[src/rtl/cell_pos_reader_if.sv]
// Particle position stream from the cell reader to the force-evaluation pipeline.
// The master presents positions; the slave accepts them with out_ready.
interface cell_pos_reader_if #(
   parameter int DATA_WIDTH = 96
);
   logic                  out_valid;
   logic                  out_ready;
   logic [DATA_WIDTH-1:0] out_pos;
   logic                  out_last;

   modport master (
      output out_valid,
      output out_pos,
      output out_last,
      input  out_ready
   );

   modport slave (
      input  out_valid,
      input  out_pos,
      input  out_last,
      output out_ready
   );
endinterface

[src/rtl/cell_pos_reader.sv]
// Reads one cell's particle count and positions from a 2-cycle-latency RAM and
// streams them out through a small credit-limited FIFO.
module cell_pos_reader #(
   parameter int DATA_WIDTH   = 96,
   parameter int PARTICLE_NUM = 220,
   parameter int ADDR_WIDTH   = 8,
   parameter int FIFO_DEPTH   = 4
) (
   input  logic                  clk,
   input  logic                  rst_n,
   input  logic                  start,
   output logic [ADDR_WIDTH-1:0] mem_address,
   output logic                  mem_rden,
   output logic                  mem_wren,
   output logic [DATA_WIDTH-1:0] mem_data,
   input  logic [DATA_WIDTH-1:0] mem_q,
   cell_pos_reader_if.master     pos_out,
   output logic [ADDR_WIDTH-1:0] particle_cnt,
   output logic                  busy,
   output logic                  done
);

   localparam int PTR_WIDTH = (FIFO_DEPTH > 1) ? $clog2(FIFO_DEPTH) : 1;
   localparam int OCC_WIDTH = $clog2(FIFO_DEPTH + 1);
   localparam int CRD_WIDTH = OCC_WIDTH + 1;
   localparam logic [ADDR_WIDTH-1:0] MAX_CNT = ADDR_WIDTH'(PARTICLE_NUM - 1);

   typedef enum logic [1:0] {
      IDLE,
      WAIT_CNT,
      STREAM,
      FINISH
   } state_t;

   typedef struct packed {
      logic                  last;
      logic [DATA_WIDTH-1:0] pos;
   } entry_t;

   state_t state, state_nxt;

   // Read pipeline: one valid bit and address per cycle of RAM latency.
   logic [1:0]                 rd_vld;
   logic [1:0][ADDR_WIDTH-1:0] rd_addr;
   logic [1:0]                 in_flight;

   logic [ADDR_WIDTH-1:0] next_addr;
   logic [ADDR_WIDTH-1:0] issued;
   logic [ADDR_WIDTH-1:0] count;
   logic [ADDR_WIDTH-1:0] cnt_sat;

   entry_t                fifo_mem [FIFO_DEPTH];
   entry_t                head;
   logic [PTR_WIDTH-1:0]  wr_ptr;
   logic [PTR_WIDTH-1:0]  rd_ptr;
   logic [OCC_WIDTH-1:0]  occ;
   logic [CRD_WIDTH-1:0]  credit_used;

   logic issue;
   logic push;
   logic pop;
   logic cnt_hit;
   logic out_valid_int;

   function automatic logic [PTR_WIDTH-1:0] ptr_inc(input logic [PTR_WIDTH-1:0] p);
      return (p == PTR_WIDTH'(FIFO_DEPTH - 1)) ? '0 : p + 1'b1;
   endfunction

   assign in_flight     = {1'b0, rd_vld[0]} + {1'b0, rd_vld[1]};
   assign credit_used   = CRD_WIDTH'(occ) + CRD_WIDTH'(in_flight);
   assign cnt_sat       = (mem_q[ADDR_WIDTH-1:0] > MAX_CNT) ? MAX_CNT : mem_q[ADDR_WIDTH-1:0];
   assign cnt_hit       = (state == WAIT_CNT) && rd_vld[1];
   assign push          = (state == STREAM) && rd_vld[1];
   assign out_valid_int = (occ != '0);
   assign pop           = out_valid_int && pos_out.out_ready;
   assign head          = fifo_mem[rd_ptr];

   assign mem_address  = next_addr;
   assign mem_wren     = 1'b0;
   assign mem_data     = '0;
   assign particle_cnt = count;

   // Gated so a reset or an empty FIFO never exposes stale storage.
   assign pos_out.out_valid = out_valid_int;
   assign pos_out.out_pos   = out_valid_int ? head.pos : '0;
   assign pos_out.out_last  = out_valid_int && head.last;

   // NOTE: sequential state uses non-blocking (<=) so every register samples
   // pre-edge values; blocking here would create order-dependent simulation.
   always_ff @(posedge clk or negedge rst_n) begin
      if (!rst_n) state <= IDLE;
      else        state <= state_nxt;
   end

   // NOTE: every output of this block gets a default first, so no path through
   // the case statement can leave a signal unassigned and infer a latch.
   always_comb begin
      state_nxt = state;
      issue     = 1'b0;
      mem_rden  = 1'b0;
      busy      = 1'b0;
      done      = 1'b0;
      unique case (state)
         IDLE: begin
            if (start) begin
               mem_rden  = 1'b1;
               state_nxt = WAIT_CNT;
            end
         end
         WAIT_CNT: begin
            busy = 1'b1;
            if (rd_vld[1]) state_nxt = (cnt_sat == '0) ? FINISH : STREAM;
         end
         STREAM: begin
            busy = 1'b1;
            // Credit check: every in-flight read is guaranteed a FIFO slot.
            if ((issued < count) && (credit_used < CRD_WIDTH'(FIFO_DEPTH))) begin
               issue    = 1'b1;
               mem_rden = 1'b1;
            end
            if (pop && head.last) state_nxt = FINISH;
         end
         FINISH: begin
            done      = 1'b1;
            state_nxt = IDLE;
         end
         default: state_nxt = IDLE;
      endcase
   end

   always_ff @(posedge clk or negedge rst_n) begin
      if (!rst_n) begin
         rd_vld    <= '0;
         rd_addr   <= '0;
         next_addr <= '0;
         issued    <= '0;
         count     <= '0;
      end else begin
         rd_vld  <= {rd_vld[0], mem_rden};
         rd_addr <= {rd_addr[0], mem_address};
         if (cnt_hit) begin
            count     <= cnt_sat;
            next_addr <= ADDR_WIDTH'(1);
            issued    <= '0;
         end else if (issue) begin
            next_addr <= next_addr + 1'b1;
            issued    <= issued + 1'b1;
         end else if (state == FINISH) begin
            next_addr <= '0;
         end
      end
   end

   always_ff @(posedge clk or negedge rst_n) begin
      if (!rst_n) begin
         wr_ptr <= '0;
         rd_ptr <= '0;
         occ    <= '0;
      end else begin
         if (push) wr_ptr <= ptr_inc(wr_ptr);
         if (pop)  rd_ptr <= ptr_inc(rd_ptr);
         unique case ({push, pop})
            2'b10:   occ <= occ + 1'b1;
            2'b01:   occ <= occ - 1'b1;
            default: occ <= occ;
         endcase
      end
   end

   // NOTE: FIFO storage is deliberately not reset; occupancy and the output
   // gating decide validity, so clearing the array would only cost flops.
   always_ff @(posedge clk) begin
      if (push) fifo_mem[wr_ptr] <= '{last: (rd_addr[1] == count), pos: mem_q};
   end

endmodule

[src/flat_wrapper.sv]
// flat-port wrapper written by rule: the top's interface ports become plain ports
module cell_pos_reader_flat 
#(
   parameter int DATA_WIDTH   = 96,
   parameter int PARTICLE_NUM = 220,
   parameter int ADDR_WIDTH   = 8,
   parameter int FIFO_DEPTH   = 4
)
  (clk, rst_n, start, mem_address, mem_rden, mem_wren, mem_data, mem_q, particle_cnt, busy, done, pos_out_out_valid, pos_out_out_pos, pos_out_out_last, pos_out_out_ready);
  cell_pos_reader_if #(.DATA_WIDTH(DATA_WIDTH)) pos_out_i ();
  input  logic clk;
  input  logic rst_n;
  input  logic start;
  output logic [ADDR_WIDTH-1:0] mem_address;
  output logic mem_rden;
  output logic mem_wren;
  output logic [DATA_WIDTH-1:0] mem_data;
  input  logic [DATA_WIDTH-1:0] mem_q;
  output logic [ADDR_WIDTH-1:0] particle_cnt;
  output logic busy;
  output logic done;
  output wire logic [$bits(pos_out_i.out_valid)-1:0] pos_out_out_valid;
  output wire logic [$bits(pos_out_i.out_pos)-1:0] pos_out_out_pos;
  output wire logic [$bits(pos_out_i.out_last)-1:0] pos_out_out_last;
  input wire logic [$bits(pos_out_i.out_ready)-1:0] pos_out_out_ready;
  assign pos_out_out_valid = pos_out_i.out_valid;
  assign pos_out_out_pos = pos_out_i.out_pos;
  assign pos_out_out_last = pos_out_i.out_last;
  assign pos_out_i.out_ready = pos_out_out_ready;
  cell_pos_reader #(.DATA_WIDTH(DATA_WIDTH), .PARTICLE_NUM(PARTICLE_NUM), .ADDR_WIDTH(ADDR_WIDTH), .FIFO_DEPTH(FIFO_DEPTH)) u_core (.clk(clk), .rst_n(rst_n), .start(start), .mem_address(mem_address), .mem_rden(mem_rden), .mem_wren(mem_wren), .mem_data(mem_data), .mem_q(mem_q), .pos_out(pos_out_i), .particle_cnt(particle_cnt), .busy(busy), .done(done));
endmodule
[config.mk]
export PLATFORM = asap7
export DESIGN_NAME = cell_pos_reader_flat
export DESIGN_NICKNAME = d
export VERILOG_FILES = /design/src/rtl/cell_pos_reader_if.sv /design/src/rtl/cell_pos_reader.sv /design/src/flat_wrapper.sv
export SDC_FILE = /design/constraint.sdc
export NUM_CORES = 1
export LEC_CHECK = 0
export BUFFER_PORTS_ARGS = -buffer_cell BUFx2_ASAP7_75t_R
export CORE_ASPECT_RATIO = 0.5
export CORE_MARGIN = 1
export CORE_UTILIZATION = 30
export CORNER = WC
export DETAILED_ROUTE_END_ITERATION = 8
export GPL_ROUTABILITY_DRIVEN = 0
export GPL_TIMING_DRIVEN = 1
export HOLD_SLACK_MARGIN = 5.0
export PLACE_DENSITY = 0.53
export RECOVER_POWER = 50
export SETUP_SLACK_MARGIN = 50.0
export SYNTH_ARGS = -nofsm -noshare
export SYNTH_HDL_FRONTEND = slang
export SYNTH_SLANG_ARGS = --single-unit
[constraint.sdc]
# times in ps, capacitances in fF
create_clock -name clk -period 520 [get_ports clk]
set_clock_uncertainty 10 [all_clocks]
set_input_delay 52 -clock clk [delete_from_list [all_inputs] [get_ports clk]]
set_output_delay 52 -clock clk [all_outputs]
set_load 2 [all_outputs]
# Yosys cells after proc, flatten, opt, wreduce, memory -nomap -nowiden
# Memories as Yosys holds them, arrays and structs flattened.
# Cells that the tools add are included.
dict set report op_classes {
  addsub 8
  magnitude_cmp 3
  n_eq_ne 11
  mux 23
  reduce_logical 14
}
# cell count
set ops {}
lappend ops {{$mux W96} 1}
lappend ops {{$mux W8} 6}
lappend ops {{$add A8 B1 Y8 const B} 2}
lappend ops {{$eq A2 B2 Y1 const B} 5}
lappend ops {{$mux W2} 5}
lappend ops {{$eq A8 B8 Y1} 1}
lappend ops {{$gt A8 B8 Y1 const B} 1}
lappend ops {{$logic_not A8 Y1} 1}
lappend ops {{$lt A8 B8 Y1} 1}
lappend ops {{$mux W1} 8}
lappend ops {{$pmux W2 S4} 1}
lappend ops {{$logic_and A1 B1 Y1} 6}
lappend ops {{$pmux W3 S2} 1}
lappend ops {{$reduce_bool A3 Y1} 2}
lappend ops {{$add A2 B1 Y2 const B} 2}
lappend ops {{$add A3 B2 Y4} 1}
lappend ops {{$eq A2 B1 Y1 const B} 2}
lappend ops {{$lt A4 B3 Y1 const B} 1}
lappend ops {{$ne A2 B2 Y1 const B} 2}
lappend ops {{$reduce_bool A2 Y1} 2}
lappend ops {{$add A3 B1 Y3 const B} 1}
lappend ops {{$reduce_and A3 Y1} 1}
lappend ops {{$sub A3 B1 Y3 const B} 1}
lappend ops {{$add A1 B1 Y2} 1}
lappend ops {{4 further kinds} 4}
dict set report word_totals {
  reg_bits 51
  ram_bits 388
  in_bits 100
  out_inout_bits 214
  wordCells 70
  mem_count 1
}
# memory depth word_bits read_ports rd_clocked_by_memory_dff write_ports line_no
set mem_list {}
lappend mem_list {u_core.fifo_mem 4 97 1 0 1 cell_pos_reader.sv:52} ;# entry_t fifo_mem [FIFO_DEPTH];

# Longest topological paths before layout
# Gate-level depths: netlist of the first run.
dict set report logic_depth {
  ltp_word 8
  ltp_mapped 9
  ltp_nobuf 7
}

# Least setup slack after synthesis of the first run
# Ideal clock, no wire load.
dict set report synth_timing {
  kind {flip-flop to output port}
  from {register u_core.issued[5]}
  to {output port mem_rden}
  arrival_time_ps 431.5
  required_time_ps 458.0
  slack_ps 26.5
  path_stages_with_launch 9
  n_path_buf 2
  path_cell_list {DFFASRHQNx1 -> XNOR2x1 -> AND2x2 -> OA211x2 -> AOI211x1 -> OA211x2 -> BUFx6f -> BUFx3 -> OR2x2}
}
dict set report synth_between {
  elab_chain_len 4
}
# element line_no
set synth_rtl {}
lappend synth_rtl {{start: declaration} cell_pos_reader.sv:48} ;# logic [ADDR_WIDTH-1:0] issued;
lappend synth_rtl {{start signal: assignment} cell_pos_reader.sv:147} ;# issued <= issued + 1'b1;
lappend synth_rtl {{$lt A8 B8 Y1} cell_pos_reader.sv:117} ;# if ((issued < count) && (credit_used < CRD_WIDTH'(FIFO_DEPTH))) begin
lappend synth_rtl {{$logic_and A1 B1 Y1} cell_pos_reader.sv:117}
lappend synth_rtl {{$mux W1} cell_pos_reader.sv:117}
lappend synth_rtl {{$pmux W1 S2} cell_pos_reader.sv:103} ;# unique case (state)
lappend synth_rtl {{end: declaration} flat_wrapper.sv:15} ;# output logic mem_rden;
# Every way passes these cells.

# Worst setup path after layout of the first run
dict set report layout_timing {
  from {register u_core.rd_ptr[1]}
  to {output port pos_out_out_pos[40]}
}
dict set report layout_between {
  elab_chain_len 2
}
# element line_no
set layout_rtl {}
lappend layout_rtl {{start: declaration} cell_pos_reader.sv:55} ;# logic [PTR_WIDTH-1:0] rd_ptr;
lappend layout_rtl {{start signal: assignment} cell_pos_reader.sv:161} ;# if (pop) rd_ptr <= ptr_inc(rd_ptr);
lappend layout_rtl {{$mem_v2 Z4 W97} n/a}
lappend layout_rtl {{$mux W96} cell_pos_reader.sv:85} ;# assign pos_out.out_pos = out_valid_int ? head.pos : '0;
lappend layout_rtl {{end: declaration} flat_wrapper.sv:23} ;# output wire logic [$bits(pos_out_i.out_pos)-1:0] pos_out_out_pos;
# Every way passes these cells.

==> results.tsv, run 1 <==
metric	value	unit
status	complete, but fails checks	
violations	setup timing	
synthXorXnorAreaFrac	1.20	%
via_count	20300	
htreeDepth	1	
grt_first_pass_wirelength	9830	um
hold_slack	12.1	ps
seq_area	132	um^2
cts-root-buf	BUFx16f	
setup-tns-final	-1395	ps
worst_pin_slew	182	ps
ioPinCount	314	
vdd_ir_drop_max	0.00474	V
multi_input_area	134	um^2
clockBufferDepth	3	
die-width	46.4	um
ys_seq_area_share	44.7	%
coreArea	971	um^2
synth_area_per_cell	0.126	um^2
hold_viol_final	0	
synth_flop_cell	DFFHQNx1	
cts_buffers	24	
maxCapViolations	0	
fin_crit	546	ps
overflow	0	
port-buffer-count	216	
cp_data_required_time	458	ps
post-route-util	36.4	%
drt_first_pass_iters	4	
synth_adder_area_share	0.133	%
ys_seq_elements	439	
postRouteAntennaNets	0	
netlist_area	296	um^2
fin_crit_sh	105	%
rsz0062_at_grt	yes	
wl	6580	um
start_util	30.5	%
crit_type	flop to output pin	
place_hpwl	4280	um
clk_latency	112	ps
rows	81	
hold_path_class	input port to flop	
synth_compound_area_share	24.3	%
viasPerCell	6.76	
cts_tree	done	
cp_slowest_cell	DFFASRHQNx1	
netlist_instances	2347	
powerDensity	12300	nW/um^2
drtIter0Drc	461	
dieArea	1120	um^2
slew_viol_final	0	
relSlewSlack	43.1	%
synth-simple-area-share	19.4	%
clkSinkCount	439	
final-setup-viol-count	121	
crit_chain	BUFx10, BUFx12f, NAND2x2, OA211x2, OA21x2, BUFx6f	
startpoint_type	flop	
preCtsSetupSlack	29.8	ps
cp_max_fo	28	
grt_max_degree	58	
synth_comb_area_leader	compound AO/OA/AOI/OAI gates	
cp-end-kind	output pin	
cp.arrival	484	ps
nFillCells	4632	
drive_above_1_share	33.3	%
clkTransAtPathRegs	25	ps
drc	0	
ys_async_sr_fraction	11.6	%
synth_warnings	1	
grt_use_total	6.68	%
grt_pass1_vias	18900	
ys_types	33	
setup_slack	-25.7	ps
leakagePower	4620	nW
nets	2888	
avgRoutedWirePerCell	2.19	um
area_delta_synth_final	19.4	%
max_stage_delay	103	ps
die_h	24.2	um
num_antenna_cells	0	
fmax	1830	MHz
-- path summary, 6_finish.rpt --
kind / start / endpoint / slack (ps) / cells after the start
max reg2reg: u_core.rd_vld[1] / u_core.fifo_mem[0][78] / -7 / 7
min reg2reg: u_core.rd_addr[4] / u_core.rd_addr[12] / 57 / 1
min: mem_q[2] / u_core.fifo_mem[2][2] / 12 / 3
max: u_core.rd_ptr[1] / pos_out_out_pos[40] / -26 / 6
min in group asynchronous: rst_n / u_core.rd_addr[14] / 36 / 4
max in group asynchronous: rst_n / u_core.occ[1] / 413 / 4
-- critical path, delay by kind of cell (launching register included) --
family / cells / cell delay, ps
AOI/OAI and AO/OA: 2 / 100
buffers and inverters: 3 / 128
DFF: 1 / 103
and+or+nand+nor: 1 / 16
-- cell usage after synthesis, drive strengths merged (6+ instances only) --
cell type | n | area (um^2)
XNOR2 | 20 | 3.24
AO21 | 400 | 35.0
NOR2 | 398 | 34.8
AOI21 | 8 | 0.933
OA211 | 198 | 23.1
AO221 | 6 | 0.875
OR3 | 8 | 0.700
INV | 238 | 10.4
AND3 | 20 | 1.75
DFFHQN | 388 | 113
NAND2 | 201 | 17.6
BUF | 266 | 19.9
OA21 | 106 | 10.8
DFFASRHQN | 51 | 19.3
AND2 | 8 | 0.700
-- report_power, final --
| part | total [mW] | switching (mW) | internal (mW) |
|---|---|---|---|
| Clock | 0.693 | 0.278 | 0.414 |
| Sequential | 1.57 | 0.228 | 1.34 |
| Combinational | 2.09 | 0.872 | 1.22 |
| Total | 4.35 | 1.38 | 2.97 |
-- layout make-up --
| cell class | count | area share (%) |
|---|---|---|
| Sequential cell | 439 | 37.5 |
| Clock buffer | 36 | 3.45 |
| Tap cell | 203 | 1.67 |
| Timing Repair inverter | 1 | 0.0206 |
| Multi-Input combinational cell | 1402 | 38.0 |
| Inverter | 238 | 2.97 |
| Clock inverter | 6 | 0.206 |
| Tie cell | 148 | 1.83 |
| Timing Repair Buffer | 534 | 14.4 |
-- registers in the layout, summed over array words and instances, names as in the netlist --
signal and cells:
u_core.occ 3, u_core.fifo_mem 388, u_core.state 2, u_core.rd_addr 16
u_core.mem_address 8, u_core.wr_ptr 2, u_core.rd_vld 2, u_core.particle_cnt 8
u_core.issued 8, u_core.rd_ptr 2
-- what timing repair did --
action	4_1_cts	5_1_grt
endpoints found under the setup margin	306	375
hold buffers	196	0
setup buffers	8	10
pin swaps	10	6
gates cloned	2	9
resized for setup	143	113
endpoints found under the hold margin	420	0
-- layout by cell type (no fill, tap or decap), drive strengths merged, types with 3 or more instances in the layout --
master / count
AO21: 400
INV: 244
AND5: 3
OR4: 3
TIEHI: 51
AND2: 8
AND4: 3
AOI211: 3
AO221: 6
OR2: 3
OR3: 8
OA211: 198
NOR2: 398
XNOR2: 20
DFFASRHQN: 51
NAND2: 201
BUF: 570
DFFHQN: 388
AOI21: 8
AND3: 20
OA21: 106
MAJ: 3
TIELO: 97
-- kinds of logic (layout without fill, tap and decap cells) --
group                      after synthesis  count (layout)
and+or+nand+nor                        651             651
DFF                                    439             439
adders and majority gates                3               3
buffers and inverters                  504             815
xor gates and xnor gates                22              22
AOI/OAI and AO/OA                      726             726
other                                    2             148
-- routing by layer --
metal / vias up / global-route usage [%] / routed length (um)
M3: 790 / 13.9 / 3180
M1: 8283 / - / -
M2: 11000 / 15.2 / 2730
M4: 291 / 1.45 / 346
M7: - / 0 / 0
M5: 0 / 1.87 / 322
M6: 0 / 0 / 0
-- per-stage QoR --
step	instance area, um^2	cells	power [mW]
5_1_grt	354	3007	4.52
4_1_cts	347	2988	4.22
2_1_floorplan	303	2493	3.02
6_report	354	3007	4.35
3_3_place_gp	315	2740	3.39
3_5_place_dp	315	2740	3.40
Power figures use the tool's default switching activity.
==> run 2: changes to the inputs <==
--- a/config.mk
+++ b/config.mk
@@ -14,7 +14,7 @@
 export GPL_ROUTABILITY_DRIVEN = 0
 export GPL_TIMING_DRIVEN = 1
 export HOLD_SLACK_MARGIN = 5.0
-export PLACE_DENSITY = 0.53
+export PLACE_DENSITY = 0.55
 export RECOVER_POWER = 50
 export SETUP_SLACK_MARGIN = 50.0
 export SYNTH_ARGS = -nofsm -noshare
==> constraint.sdc (replaced) <==
# times in ps, capacitances in fF
create_clock -name clk -period 480 [get_ports clk]
set_clock_uncertainty 10 [all_clocks]
set_input_delay 48 -clock clk [delete_from_list [all_inputs] [get_ports clk]]
set_output_delay 48 -clock clk [all_outputs]
set_load 2 [all_outputs]
==> results.tsv, run 2 (same netlist as run 1, synthesis figures left out) <==
metric	value	unit	change
final_common_cell	BUFx2		
cp_max_fo	8		-71%
p_int	3.53	mW	+19%
cp_slowest_cell	DFFASRHQNx1		
top_regs	u_core.fifo_mem: 388 flops, u_core.rd_addr: 16 flops		
rows	81		unchanged
grt_max_degree	45		-22%
rsz0062_at_grt	yes		
final-setup-viol-count	270		+120%
seqPwrFrac	33.1	%	-2.9 points
avgRoutedWirePerCell	2.32	um	+6.1%
port-buffer-count	216		unchanged
cts_buffers	24		unchanged
whs_path_depth	4		+1
via_count	21700		+6.6%
wl	7350	um	+12%
grt_first_pass_wirelength	10500	um	+6.8%
fin_cells	3168		+5.4%
num_antenna_cells	0		unchanged
cts-root-buf	BUFx16f		
viasPerCell	6.85		+1.2%
clk_latency	118	ps	+6 ps
layout_common_cells	431 x BUFx2, 399 x AO21x1, 388 x DFFHQNx1		
die_h	24.2	um	unchanged
slew_viol_final	0		unchanged
hold_path_class	input port to flop		
cts_tree	done		
power.total	5.14	mW	+18%
hold_viol_final	0		unchanged
crit_buf_inv	5		+2
fin_crit_sh	116	%	
relSlewSlack	36.5	%	-6.6 points
drtIter0Drc	412		-11%
cp_num_cells	8		+2
htreeDepth	1		unchanged
p_sw	1.60	mW	+16%
seq_area	132	um^2	unchanged
setup_slack	-78.2	ps	-52.5 ps
cp.arrival	500	ps	+16 ps
leakagePower	5510	nW	+19%
dieArea	1120	um^2	unchanged
drt_first_pass_iters	3		-1
violations	setup timing		
area_delta_synth_final	29.5	%	
status	complete, but fails checks		
cp-end-kind	output pin		
final_area	384	um^2	+8.5%
drive_above_1_share	37.4	%	+4.1 points
fmax	1790	MHz	
p_comb_share	51.8	%	+3.7 points
crit_type	flop to output pin		
critPathTopFamily	buffers and inverters		
largest_register	u_core.fifo_mem		
worst_pin_slew	203	ps	+21.2 ps
cp_data_required_time	422	ps	-36 ps
postRouteAntennaNets	0		unchanged
multi_input_area	135	um^2	+0.86%
nets	3049		+5.6%
largest_register_ffs	388		unchanged
maxCapViolations	0		unchanged
powerDensity	13400	nW/um^2	+8.9%
overflow	0		unchanged
grt_pass1_vias	19700		+4.4%
clockBufferDepth	3		unchanged
vdd_ir_drop_max	0.00568	V	+20%
crit_chain	BUFx6f, BUFx16f, BUFx6f, BUFx12f, NAND2x1, OA211x2, OA21x2, BUFx2		
dr_wl_m4	487	um	+41%
preCtsSetupSlack	-9.29	ps	-39.1 ps
clkPwrFrac	15.1	%	-0.8 points
route.m3.wl	3490	um	+9.6%
start_util	30.5	%	unchanged
clkSinkCount	439		unchanged
dpl-instance-area	317	um^2	+0.87%
m2Wirelength	3060	um	+12%
dpl.cell_count	2768		+1.0%
nFillCells	4591		-0.89%
startpoint_type	flop		
clkTransAtPathRegs	25	ps	about the same
swShare	31.2	%	-0.50 points
cpMostUsedCell	BUFx6f		
max_stage_delay	94	ps	-9 ps
grt_use_total	7.24	%	+0.56 points
drc	0		unchanged
place_hpwl	4390	um	+2.7%
fin_crit	558	ps	
die-width	46.4	um	unchanged
ioPinCount	314		unchanged
coreArea	971	um^2	unchanged
reg2regPathDepth	10		+3
[run 2: changes by cell type in the layout (fill, tap and decap cells not counted), sizes merged]
cell / delta
BUF: +159
INV: +2
[run 2: power by group through the flow]
| stage | clock (mW) | sequential, mW | combinational, mW |
|---|---|---|---|
| after global routing | 0.816 | 1.72 | 2.78 |
| final | 0.778 | 1.70 | 2.66 |
| after floorplan | 0 | 1.71 | 1.57 |
| after detailed placement | 0 | 1.73 | 1.96 |
| after global placement | 0 | 1.72 | 1.96 |
| after CTS | 0.789 | 1.69 | 2.37 |
[run 2: routing by layer]
layer	vias to the layer above	global-route usage, %
M1	8602	-
M2	11800	16.9
M3	966	14.9
M4	291	1.55
M5	2	1.79
M6	0	0
M7	-	0
[run 2: what timing repair did]
item,CTS,global route
resized for setup,245,316
gates cloned,38,27
hold buffers,229,1
setup buffers,29,34
pin swaps,14,35
setup endpoints to repair,296,471
endpoints found under the hold margin,418,4
[run 2: final cells by class]
type / count / share of cell area (%)
clock buffers: 33 / 3.23
tie cells: 148 / 1.69
flip-flops and latches: 439 / 34.5
clock inverters: 9 / 0.281
inverters: 238 / 2.73
well taps: 203 / 1.54
repair buffers: 696 / 20.7
multi-input cells: 1402 / 35.3
[run 2: path summary, 6_finish.rpt]
| path | from | endpoint | slack [ps] |
|---|---|---|---|
| worst max register to register | u_core.particle_cnt[4] | u_core.mem_address[1] | -47 |
| worst min register to register | u_core.rd_addr[2] | u_core.rd_addr[10] | 51 |
| worst min-delay path | mem_q[10] | u_core.fifo_mem[2][10] | 13 |
| min in group asynchronous | rst_n | u_core.particle_cnt[1] | 43 |
| max in group asynchronous | rst_n | u_core.rd_addr[0] | 348 |
| worst max-delay path | u_core.rd_ptr[1] | pos_out_out_pos[34] | -78 |
[run 2: worst min-delay path, delay by kind of cell]
family | cells | cell delay, ps
AO/OA/AOI/OAI | 1 | 33
buffers and inverters | 3 | 81
[run 2: metrics by stage]
stage               hold WS, ps  utilization, %  TNS (ps)
detailed placement         57.8            32.7     -44.4
CTS                        5.16            37.5     -7079
finish                     13.0            39.5     -8858
global route               5.18            39.5    -14812
floorplan                  9.75               -         0
global placement           57.3            32.7     -3.52
==> run 3: changes to the inputs <==
--- a/config.mk
+++ b/config.mk
@@ -5,6 +5,7 @@
 export SDC_FILE = /design/constraint.sdc
 export NUM_CORES = 1
 export LEC_CHECK = 0
+export ABC_AREA = 1
 export BUFFER_PORTS_ARGS = -buffer_cell BUFx2_ASAP7_75t_R
 export CORE_ASPECT_RATIO = 0.5
 export CORE_MARGIN = 1
@@ -13,7 +14,7 @@
 export DETAILED_ROUTE_END_ITERATION = 8
 export GPL_ROUTABILITY_DRIVEN = 0
 export GPL_TIMING_DRIVEN = 1
-export HOLD_SLACK_MARGIN = 5.0
+export HOLD_SLACK_MARGIN = 2.0
 export PLACE_DENSITY = 0.55
 export RECOVER_POWER = 50
 export SETUP_SLACK_MARGIN = 50.0
==> results.tsv, run 3 <==
metric	value	unit	change
status	complete, but fails checks		
violations	setup timing		
clk_latency	113	ps	-5 ps
dpl-instance-area	305	um^2	-3.8%
synth_area_leaders	DFFHQNx1 39%, AO21x1 23%, NOR2x1 12%		
cp_max_fo	14		+6
ys_async_sr_fraction	11.6	%	unchanged
wl	7410	um	+0.78%
fmax	1880	MHz	+5.0%
synth_area_per_cell	0.134	um^2	+6.3%
synth_compound_area_share	29.0	%	+4.7 points
synth-simple-area-share	14.2	%	-5.2 points
rsz0062_at_grt	yes		
grt_first_pass_wirelength	10500	um	-0.25%
nFillCells	4489		-2.2%
slew_viol_final	0		unchanged
overflow	0		unchanged
rows	81		unchanged
setup_slack	-51.6	ps	+26.6 ps
yosysMostFrequentCell	AO21x1		
synth_top_area_share	38.7	%	+0.50 points
clockBufferDepth	3		unchanged
nets	2814		-7.7%
dieArea	1110	um^2	-1.2%
grt_use_total	7.36	%	+0.12 points
grt_pass1_vias	19000		-3.4%
place_hpwl	4440	um	+1.0%
cp_data_required_time	422	ps	about the same
clkSinkCount	439		unchanged
ys_seq_area_share	45.3	%	+0.58 points
die_h	24.1	um	-0.59%
top_regs	u_core.fifo_mem: 388 flops, u_core.rd_addr: 16 flops		
clkTransAtPathRegs	22	ps	-2 ps
fin_cells	2934		-7.4%
cp-end-kind	output pin		
cts_tree	done		
die-width	46.1	um	-0.62%
final_common_cell	AO21x1		
power.total	2.97	mW	-42%
dpl.cell_count	2585		-6.6%
final_area	361	um^2	-5.9%
crit_buf_inv	4		-1
yosysTopAreaCell	DFFHQNx1		
drc	0		unchanged
synth_flop_cell	DFFHQNx1		
htreeDepth	1		unchanged
leakagePower	5530	nW	+0.39%
netlist_area	292	um^2	-1.3%
drt_first_pass_iters	4		+1
num_antenna_cells	0		unchanged
coreArea	964	um^2	-0.73%
crit_chain	BUFx6f, BUFx6f, BUFx12f, AO21x1, AO21x1, NAND2x1, NOR2x1, BUFx3		
relSlewSlack	41.7	%	+5.2 points
startpoint_type	flop		
fin_crit_sh	111	%	-5.5 points
drtIter0Drc	416		+0.97%
cts_buffers	24		unchanged
netlist_instances	2180		-7.1%
synth_adder_area_share	0.0449	%	-0.088 points
layout_common_cells	775 x AO21x1, 388 x DFFHQNx1, 386 x BUFx2		
cp_slowest_cell	DFFASRHQNx1		
synth_warnings	1		unchanged
critPathTopFamily	buffers and inverters		
ys_seq_elements	439		unchanged
cts-root-buf	BUFx16f		
crit_type	flop to output pin		
port-buffer-count	216		unchanged
drive_above_1_share	28.3	%	-9.1 points
largest_register	u_core.fifo_mem		
max_stage_delay	95	ps	about the same
largest_register_ffs	388		unchanged
vdd_ir_drop_max	0.00414	V	-27%
viasPerCell	7.17		+4.7%
cp.arrival	474	ps	-27 ps
ys_types	36		+9.1%
ioPinCount	314		unchanged
area_delta_synth_final	23.5	%	
worst_pin_slew	186	ps	-16.8 ps
hold_viol_final	0		unchanged
maxCapViolations	0		unchanged
synthXorXnorAreaFrac	1.48	%	+0.28 points
fin_crit	532	ps	-26.6 ps
start_util	30.3	%	-0.17 points
postRouteAntennaNets	0		unchanged
via_count	21000		-3.0%
powerDensity	8220	nW/um^2	-39%
synth_comb_area_leader	compound AO/OA/AOI/OAI gates		
grt_max_degree	43		-4.4%
netlist_top_cells_count	775 x AO21x1, 404 x NOR2x1, 388 x DFFHQNx1		
final-setup-viol-count	445		+65%
preCtsSetupSlack	30.9	ps	+40.2 ps
setup-tns-final	-10743	ps	-1885 ps
hold_path_class	input port to flop		
avgRoutedWirePerCell	2.53	um	+8.8%
run 3: final timing paths:
check / start / endpoint / slack, ps / depth (start not counted)
min in group asynchronous: rst_n / u_core.mem_address[5] / 49 / 5
max: u_core.rd_ptr[1] / pos_out_out_last / -52 / 8
max in group asynchronous: rst_n / u_core.occ[2] / 353 / 5
min reg2reg: u_core.rd_addr[1] / u_core.rd_addr[9] / 57 / 1
min: mem_q[2] / u_core.particle_cnt[2] / 10 / 3
max reg2reg: u_core.rd_vld[1] / u_core.fifo_mem[0][9] / -50 / 12
run 3: timing repair:
item | CTS | global route
pin swaps | 12 | 29
resized for setup | 240 | 173
endpoints found under the setup margin | 476 | 495
setup buffers | 30 | 32
gates cloned | 22 | 23
hold endpoints to repair | 417 | 0
hold buffers | 199 | 0
run 3: cells by family after synthesis:
logic type               after synthesis
AO/OA/AOI/OAI                        919
flip-flops                           439
other                                  2
buffers and inverters                323
AND/OR/NAND/NOR                      469
adder cells (fa/ha/maj)                1
XOR/XNOR                              27
run 3: worst min-delay path, cell delays in order:
cell and delay (ps):
BUFx2 25, BUFx2 42, AO22x1 37
run 3: routing by layer:
metal	up-vias	track usage, %	wire length (um)
M7	-	0	0
M6	0	0	0
M5	2	1.63	275
M4	290	1.76	532
M3	1021	15.1	3570
M2	11600	17.3	3030
M1	8110	-	-
run 3: metrics by stage:
step | hold WS, ps | util [%]
3_3_place_gp | 57.5 | 31.7
5_1_grt | 4.95 | 37.5
6_report | 9.71 | 37.5
4_1_cts | 2.08 | 36.0
3_5_place_dp | 57.9 | 31.7
2_1_floorplan | 9.75 | -
run 3: report_power, final:
part	internal [mW]	switching, mW
logic	0.676	0.661
registers	0.823	0.00421
clock network	0.494	0.304
run 3: cell type report:
type                       instances  area [um^2]  area share (%)
multi-input combinational       1416          133            37.0
sequential                       439          132            36.7
timing repair buffer             624         65.4            18.1
clock buffer                      40         13.5            3.75
tie                              148         6.47            1.79
tap                              203         5.92            1.64
inverter                          60         3.19           0.885
clock inverter                     3        0.496           0.137
timing repair inverter             1       0.0583          0.0162
